File: src/rtl/asconp_pkg.sv
// Shared types, tables and helpers for the iterative inverse Ascon permutation.
package asconp_pkg;

   typedef enum logic [1:0] {
      IDLE = 2'd0,
      RUN  = 2'd1,
      DONE = 2'd2
   } fsm_e;

   // Element [0] is x0 ... element [4] is x4.
   typedef logic [4:0][63:0] state_t;

   localparam logic [4:0] INV_SBOX [32] = '{
      5'h14, 5'h1A, 5'h07, 5'h0D, 5'h00, 5'h09, 5'h0E, 5'h12,
      5'h0A, 5'h06, 5'h1D, 5'h01, 5'h19, 5'h15, 5'h13, 5'h1E,
      5'h18, 5'h16, 5'h0B, 5'h11, 5'h03, 5'h05, 5'h1C, 5'h1F,
      5'h17, 5'h1B, 5'h04, 5'h08, 5'h0F, 5'h0C, 5'h10, 5'h02
   };

   localparam logic [5:0] ROT_A [5] = '{6'd19, 6'd61, 6'd1, 6'd10, 6'd7};
   localparam logic [5:0] ROT_B [5] = '{6'd28, 6'd39, 6'd6, 6'd17, 6'd41};

   function automatic logic [7:0] round_const(input logic [3:0] r);
      return {4'hF - r, r};
   endfunction

   function automatic logic [63:0] rotr(input logic [63:0] x, input logic [5:0] n);
      logic [127:0] w;
      w = {x, x} >> n;
      return w[63:0];
   endfunction

   // (1 + R^a + R^b)^63 is the inverse because its 64th power is the identity;
   // the 6-bit shift keeps each rotation amount modulo 64.
   function automatic logic [63:0] inv_linear(input logic [63:0] x,
                                              input logic [5:0]  a,
                                              input logic [5:0]  b);
      logic [63:0] y;
      y = x;
      for (int unsigned k = 0; k < 6; k++) begin
         y = y ^ rotr(y, a << k) ^ rotr(y, b << k);
      end
      return y;
   endfunction

endpackage

File: src/rtl/asconp_inv_round.sv
// One combinational inverse Ascon round; passes the state through when disabled.
module asconp_inv_round
   import asconp_pkg::*;
(
   input  state_t     x_i,
   input  logic [3:0] rnd_i,
   input  logic       en_i,
   output state_t     x_o
);

   state_t     lin;
   state_t     sb;
   logic [4:0] col;
   logic [4:0] inv;

   always_comb begin
      lin = '0;
      sb  = '0;
      col = '0;
      inv = '0;
      for (int unsigned w = 0; w < 5; w++) begin
         lin[w] = inv_linear(x_i[w], ROT_A[w], ROT_B[w]);
      end
      for (int unsigned j = 0; j < 64; j++) begin
         col      = {lin[0][j], lin[1][j], lin[2][j], lin[3][j], lin[4][j]};
         inv      = INV_SBOX[col];
         sb[0][j] = inv[4];
         sb[1][j] = inv[3];
         sb[2][j] = inv[2];
         sb[3][j] = inv[1];
         sb[4][j] = inv[0];
      end
      sb[2][7:0] = sb[2][7:0] ^ round_const(rnd_i);
      x_o        = en_i ? sb : x_i;
   end

endmodule

File: src/rtl/asconp_inv_iter.sv
// Iterative inverse of the N-round Ascon permutation, UROL inverse rounds per cycle,
// with valid/ready handshakes on input and output.
module asconp_inv_iter
   import asconp_pkg::*;
#(
   parameter int unsigned UROL = 1
)
(
   input  logic        clk,
   input  logic        rst_n,
   input  logic        in_valid_i,
   output logic        in_ready_o,
   input  logic [3:0]  rounds_i,
   input  logic [63:0] x0_i,
   input  logic [63:0] x1_i,
   input  logic [63:0] x2_i,
   input  logic [63:0] x3_i,
   input  logic [63:0] x4_i,
   output logic        out_valid_o,
   input  logic        out_ready_i,
   output logic [63:0] x0_o,
   output logic [63:0] x1_o,
   output logic [63:0] x2_o,
   output logic [63:0] x3_o,
   output logic [63:0] x4_o
);

   state_t     state_q, state_d;
   state_t     chain [UROL+1];
   logic [3:0] rnd_q, rnd_d;
   logic [3:0] cnt_q, cnt_d;
   logic [3:0] n_eff;
   logic [3:0] step;
   fsm_e       fsm_q, fsm_d;
   logic       out_valid_q, out_valid_d;
   logic       in_ready_q, in_ready_d;

   assign chain[0] = state_q;

   // Slot g handles round rnd_q-g and is idle once the remaining count runs out.
   for (genvar g = 0; g < UROL; g++) begin : g_round
      asconp_inv_round u_round (
         .x_i   (chain[g]),
         .rnd_i (rnd_q - 4'(g)),
         .en_i  (cnt_q > 4'(g)),
         .x_o   (chain[g+1])
      );
   end

   always_comb n_eff = (rounds_i == 4'd0 || rounds_i > 4'd12) ? 4'd12 : rounds_i;
   always_comb step  = (cnt_q >= 4'(UROL)) ? 4'(UROL) : cnt_q;

   always_comb begin
      fsm_d       = fsm_q;
      state_d     = state_q;
      rnd_d       = rnd_q;
      cnt_d       = cnt_q;
      out_valid_d = out_valid_q;
      in_ready_d  = in_ready_q;
      case (fsm_q)
         IDLE: begin
            if (in_valid_i && in_ready_q) begin
               state_d    = {x4_i, x3_i, x2_i, x1_i, x0_i};
               rnd_d      = 4'd11;
               cnt_d      = n_eff;
               in_ready_d = 1'b0;
               fsm_d      = RUN;
            end
         end
         RUN: begin
            state_d = chain[UROL];
            rnd_d   = rnd_q - step;
            cnt_d   = cnt_q - step;
            if (cnt_q <= 4'(UROL)) begin
               fsm_d       = DONE;
               out_valid_d = 1'b1;
            end
         end
         DONE: begin
            if (out_ready_i) begin
               fsm_d       = IDLE;
               out_valid_d = 1'b0;
               in_ready_d  = 1'b1;
            end
         end
         default: begin
            fsm_d       = IDLE;
            out_valid_d = 1'b0;
            in_ready_d  = 1'b1;
         end
      endcase
   end

   always_ff @(posedge clk or negedge rst_n) begin
      if (!rst_n) begin
         fsm_q       <= IDLE;
         state_q     <= '0;
         rnd_q       <= '0;
         cnt_q       <= '0;
         out_valid_q <= 1'b0;
         in_ready_q  <= 1'b1;
      end else begin
         fsm_q       <= fsm_d;
         state_q     <= state_d;
         rnd_q       <= rnd_d;
         cnt_q       <= cnt_d;
         out_valid_q <= out_valid_d;
         in_ready_q  <= in_ready_d;
      end
   end

   assign in_ready_o  = in_ready_q;
   assign out_valid_o = out_valid_q;
   assign x0_o        = state_q[0];
   assign x1_o        = state_q[1];
   assign x2_o        = state_q[2];
   assign x3_o        = state_q[3];
   assign x4_o        = state_q[4];

endmodule

File: config.mk
export PLATFORM = ihp-sg13g2
export DESIGN_NAME = asconp_inv_iter
export DESIGN_NICKNAME = d
export VERILOG_FILES = /design/src/rtl/asconp_pkg.sv /design/src/rtl/asconp_inv_round.sv /design/src/rtl/asconp_inv_iter.sv
export SDC_FILE = /design/constraint.sdc
export NUM_CORES = 2
export LEC_CHECK = 0
export BUFFER_PORTS_ARGS = -buffer_cell sg13g2_buf_2
export CORE_MARGIN = 20
export CORE_UTILIZATION = 60
export CTS_CLUSTER_SIZE = 4
export DETAILED_ROUTE_END_ITERATION = 6
export PLACE_DENSITY_LB_ADDON = 0.12
export SLEW_MARGIN = 20
export SYNTH_ARGS = -nofsm -noshare
export SYNTH_HDL_FRONTEND = slang
export SYNTH_HIERARCHICAL = 1
export SYNTH_SLANG_ARGS = --single-unit
File: constraint.sdc
create_clock -name clk -period 3.7 [get_ports clk]
set_input_delay 0.185 -clock clk [delete_from_list [all_inputs] [get_ports clk]]
set_output_delay 0.185 -clock clk [all_outputs]
set_load 0.1 [all_outputs]
# [Word-level counts from Yosys, hierarchy flattened]
# Memories as Yosys holds them, arrays and structs flattened.
# Cells that the tools add are included.
[totals] wordCells=435 n_memories=64 regBits=332 romBits=10240 in_bits=328
[memory_table] name="(name not given)" depth=32 width=5 rd=1 rd_clocked_by_memory_dff=0 write_ports=0 line_no="asconp_inv_round.sv:26" rtl="inv = INV_SBOX[col];"
[memory_table] name="(name not given)" depth=32 width=5 rd=1 rd_clocked_by_memory_dff=0 write_ports=0 line_no="asconp_inv_round.sv:26"
[memory_table] name="(name not given)" depth=32 width=5 rd=1 rd_clocked_by_memory_dff=0 write_ports=0 line_no="asconp_inv_round.sv:26"
[memory_table] name="(name not given)" depth=32 width=5 rd=1 rd_clocked_by_memory_dff=0 write_ports=0 line_no="asconp_inv_round.sv:26"
[memory_table] name="(name not given)" depth=32 width=5 rd=1 rd_clocked_by_memory_dff=0 write_ports=0 line_no="asconp_inv_round.sv:26"
[memory_table] name="(name not given)" depth=32 width=5 rd=1 rd_clocked_by_memory_dff=0 write_ports=0 line_no="asconp_inv_round.sv:26"
[memory_table] name="58 more memories"
[classes] eq_ne=6 bitwise=127 muxes=147 magnitude_cmp=68 add_sub_neg=3 reduce_logical=10
[ops] operator="$xor 64x64->64" n=60
[ops] operator="$mux 320" n=2
[ops] operator="$mux 5" n=128
[ops] operator="$pmux 320 s2" n=1
[ops] operator="$ge 6x6->1 const B" n=64
[ops] operator="$not 5->6" n=64
[ops] operator="$mux 4" n=4
[ops] operator="$pmux 4 s2" n=2
[ops] operator="$reduce_and 3->1" n=4
[ops] operator="$sub 4x4->4" n=2
[ops] operator="$xor 8x8->8" n=1
[ops] operator="$mux 2" n=3
[ops] operator="$ne 2x2->1 const B" n=3
[ops] operator="$pmux 1 s3" n=2
[ops] operator="$pmux 2 s3" n=1
[ops] operator="$ge 4x1->1 const B" n=1
[ops] operator="$gt 4x1->1 const B" n=1
[ops] operator="$gt 4x4->1 const B" n=1
[ops] operator="$le 4x1->1 const B" n=1
[ops] operator="$logic_not 4->1" n=1
[ops] operator="$mux 1" n=4
[ops] operator="$sub 4x4->4 const A" n=1
[ops] operator="$eq 2x1->1 const B" n=1
[ops] operator="$eq 2x2->1 const B" n=1
[ops] operator="other kinds (7)" n=8

# [Logic depth before layout (Yosys ltp)]
[depth] depth_word=19 mapped_depth=22 mapped_depth_nobuf=18

# [Hierarchy]
# Netlist, hierarchy kept.
[by_module_without_submodules] module="asconp_inv_round" area_per_inst_um2=75879.8 cells_per_inst=6538 instances=1 seq_area_each_um2=0.0
[by_module_without_submodules] module="asconp_inv_iter" area_per_inst_um2=33232.5 cells_per_inst=1431 instances=1 seq_area_each_um2=16264.3

# [Worst setup path before layout]
# Ideal clock, no wire load.
[synth_timing] path_kind="flip-flop to flip-flop" from="reg state_q, in the netlist x4_o[51]" to="reg state_q, in the netlist x1_o[32]" setup_slack_ns=0.598 arrival_time_ns=2.980 setup_ns=0.122 path_buffers=2 path_stages_with_launch=20 path_cell_list="dfrbpq_1 > buf_16 > xnor2_1 > xnor2_1 > xnor2_1 > xnor2_1 > xnor2_1 > xor2_1 > xnor2_1 > xnor2_1 > xnor2_1 > xor2_1 > xor2_1 > buf_8 > xnor2_1 > a221oi_1 > xor2_1 > mux2_1 > mux2_1 > mux2_1"
[synth_rtl] element="from (decl)" line_no="asconp_inv_iter.sv:28" rtl="state_t state_q, state_d;"
[synth_rtl] element="from (signal assigned)" line_no="asconp_inv_iter.sv:104" rtl="state_q <= state_d;"

==> flow_summary_export.csv <==
group,metric,value,unit
run_status,status,"finished with violations",
run_status,violations,"max-fanout violations, negative setup slack",
floorplan,die_x,466,um
synthesis,synth_seq_cells,332,
cts,cts_sinks,332,
sta,setup_viol,4,
route,wl,366000,um
layout,final_cell_area,125000,sq um
floorplan,core,180000,sq um
critical_path,crit_required,3930,ps
sta,layout_setup_ws,-95.4,ps
route,via_per_inst,6.70,
critical_path,critical_path.cell_chain,"xnor2_1, xnor2_1, xnor2_1, xnor2_1, xor2_1, xor2_1, xnor2_1, xnor2_1, xnor2_1, xor2_1, xor2_1, buf_4, xnor2_1, a221oi_1, buf_1, xor2_1, mux2_1, mux2_1, mux2_1",
critical_path,worst_setup_path_start_kind,"register",
synthesis,synth_cell_types,40,
cts,cts_buffer_depth,3,
cts,clock-root-buffer,"buf_16",
sta,finClkSkew,20.2,ps
layout,nNetsFinal,9486,
layout,drive_gt1_share,12.0,%
sta,post-route-period-util,103,%
sta,holdWs,110,ps
sta,hold_violations,0,
cts,cts_tree,"done",
critical_path,cp_slowest_cell,"a221oi_1",
sta,slew_headroom,73.6,%
route,drc,0,
placement,gp_congestion,0.665,
layout,final_cell_mix,"xnor2_1, buf_1, mux2_1",
route,drt-initial-drc-count,6252,
sta,drv_slew,0,
cts,cts-htree-levels,4,
synthesis,yosysSeqAreaShare,14.9,%
floorplan,fp.dieArea,218000,sq um
sta,fin_crit,3800,ps
critical_path,cp_max_fo,7,
cts,cts_buffers,100,
critical_path,path_class,"register to register",
synthesis,netlist_instances,7969,
synthesis,synth_nets,8297,
sta,max_freq,263,MHz
critical_path,crit_path_max_incr_delay,450,ps
critical_path,cp_num_buf_inv,2,
route,drtPass1Iterations,5,
floorplan,row_count,112,
route,via_count,61400,
grt,track_usage,20.6,%
sta,drv_fanout,2,
cts,clkTransAtPathRegs,20,ps
floorplan,taps,0,
critical_path,cp_top_family,"XOR/XNOR gates",
cts,clk_latency,370,ps
placement,portBuffers,649,
synthesis,yosysWarningCount,4,
critical_path,crit_arrival,4030,ps
synthesis,ys_top_cells_by_area,"xnor2_1, mux2_1, dfrbpq_1",
flow_run,maxCapViolCount,0,
synthesis,yosysTopAreaCellShare,29.8,%
floorplan,die_h,466,um
floorplan,initial_utilization,60.5,%
placement,dpl_cell_area,113000,sq um
critical_path,crit_path_end_kind,"register",
sta,grt_setup_unrepaired,"true",
route,antenna_left,0,
grt,antenna_found_initial,6,
grt,first_global_vias,55900,
sta,worst_pin_slew,661,ps
placement,dp_slack,-76.7,ps
grt,gr-total-overflow,0,
synthesis,avgSynthCellArea,13.7,sq um
sta,fin_tns_setup,-113,ps
floorplan,ioPinCount,650,
hold_path,hold_class,"primary input to register",
grt,grt_max_degree,17,
grt,grt_pass1_wl,488000,um
placement,dpl.hpwl,308000,um
synthesis,synth_top_cell_by_area,"xnor2_1",
critical_path,cpMostUsedCell,"xnor2_1",
layout,area_growth,14.1,%
layout,final_common_cell,"xnor2_1",
route,wl_per_cell,39.9,um
synthesis,netlist_area,109000,sq um
-- Yosys cell counts (all sizes together) --
library cell  instances
a21o                 89
a21oi               363
a221oi              106
a22oi               102
and2                 77
and3                  9
and4                  1
buf                1186
dfrbpq              332
dlygate4sd2           1
inv                 206
mux2                941
nand2               362
nand2b              112
nand3               109
nand3b               16
nand4                 9
nor2                441
nor2b                59
nor3                 94
nor4                 13
o21ai               447
or2                  47
or3                  10
or4                   2
xnor2              2242
xor2                593
-- metrics by stage --
stage | utilization (%) | std cells
after global routing | 69.0 | 9169
after global placement | 62.6 | 8555
after detailed placement | 62.6 | 8555
after floorplan | - | 7969
final | 69.0 | 9174
after CTS | 66.8 | 8820
-- timing repair --
action,4_1_cts,5_1_grt
pin swaps,15,164
setup buffers,18,267
hold buffers,134,83
hold endpoints to repair,135,83
setup endpoints to repair,18,202
gates resized for setup,1,31
-- layout make-up --
class,count,area (sq um)
clock buffer,113,5130
inverter,206,1120
antenna,5,27.2
sequential,332,16300
fill,8729,56000
timing repair buffer,2274,21400
multi-input combinational,6244,80500
-- worst paths after layout --
kind                              from          end  slack (ps)  cells past startpoint
setup / recovery               x4_o[6]     x1_o[32]        -100                     19
hold / removal                x2_i[34]     x2_o[34]         110                      3
setup reg to reg               x4_o[6]     x1_o[32]        -100                     19
hold reg to reg            out_valid_o  out_valid_o         320                      2
max in group asynchronous        rst_n     x1_o[49]        2420                      5
min in group asynchronous        rst_n     x0_o[38]         370                      2
-- state kept, by name (all words and copies together) (netlist names) --
register / flops
cnt_q: 4
fsm_q: 2
in_ready_o: 1
out_valid_o: 1
rnd_q: 4
x0_o: 64
x1_o: 64
x2_o: 64
x3_o: 64
x4_o: 64
-- layer usage --
metal,wire [um],track usage (%),up-vias
Metal1,-,-,28100
Metal2,153000,45.3,29000
Metal3,159000,32.8,4051
Metal4,47300,4.45,203
Metal5,6590,1.06,-
-- worst reg2reg max path, delay by kind of cell (launching register included) --
kind	cells	stage delay [ps]
AO/OA/AOI/OAI	1	450
XOR/XNOR	13	2230
buffers and inverters	2	310
flip-flops	1	320
multiplexers	3	380
-- cell families (layout without fill, tap and decap cells) --
logic type	Yosys count	count (layout)	share of synthesized area (%)
compound gates	1107	1107	10.2
xor+xnor	2835	2835	37.7
buf+inv	1393	2593	11.3
flops	332	332	14.9
mux	941	941	15.7
other cells	0	5	0
simple gates	1361	1361	10.2
Power is not shown: default switching activity piles up to over one toggle a cycle in this logic, so the estimate is an artifact.
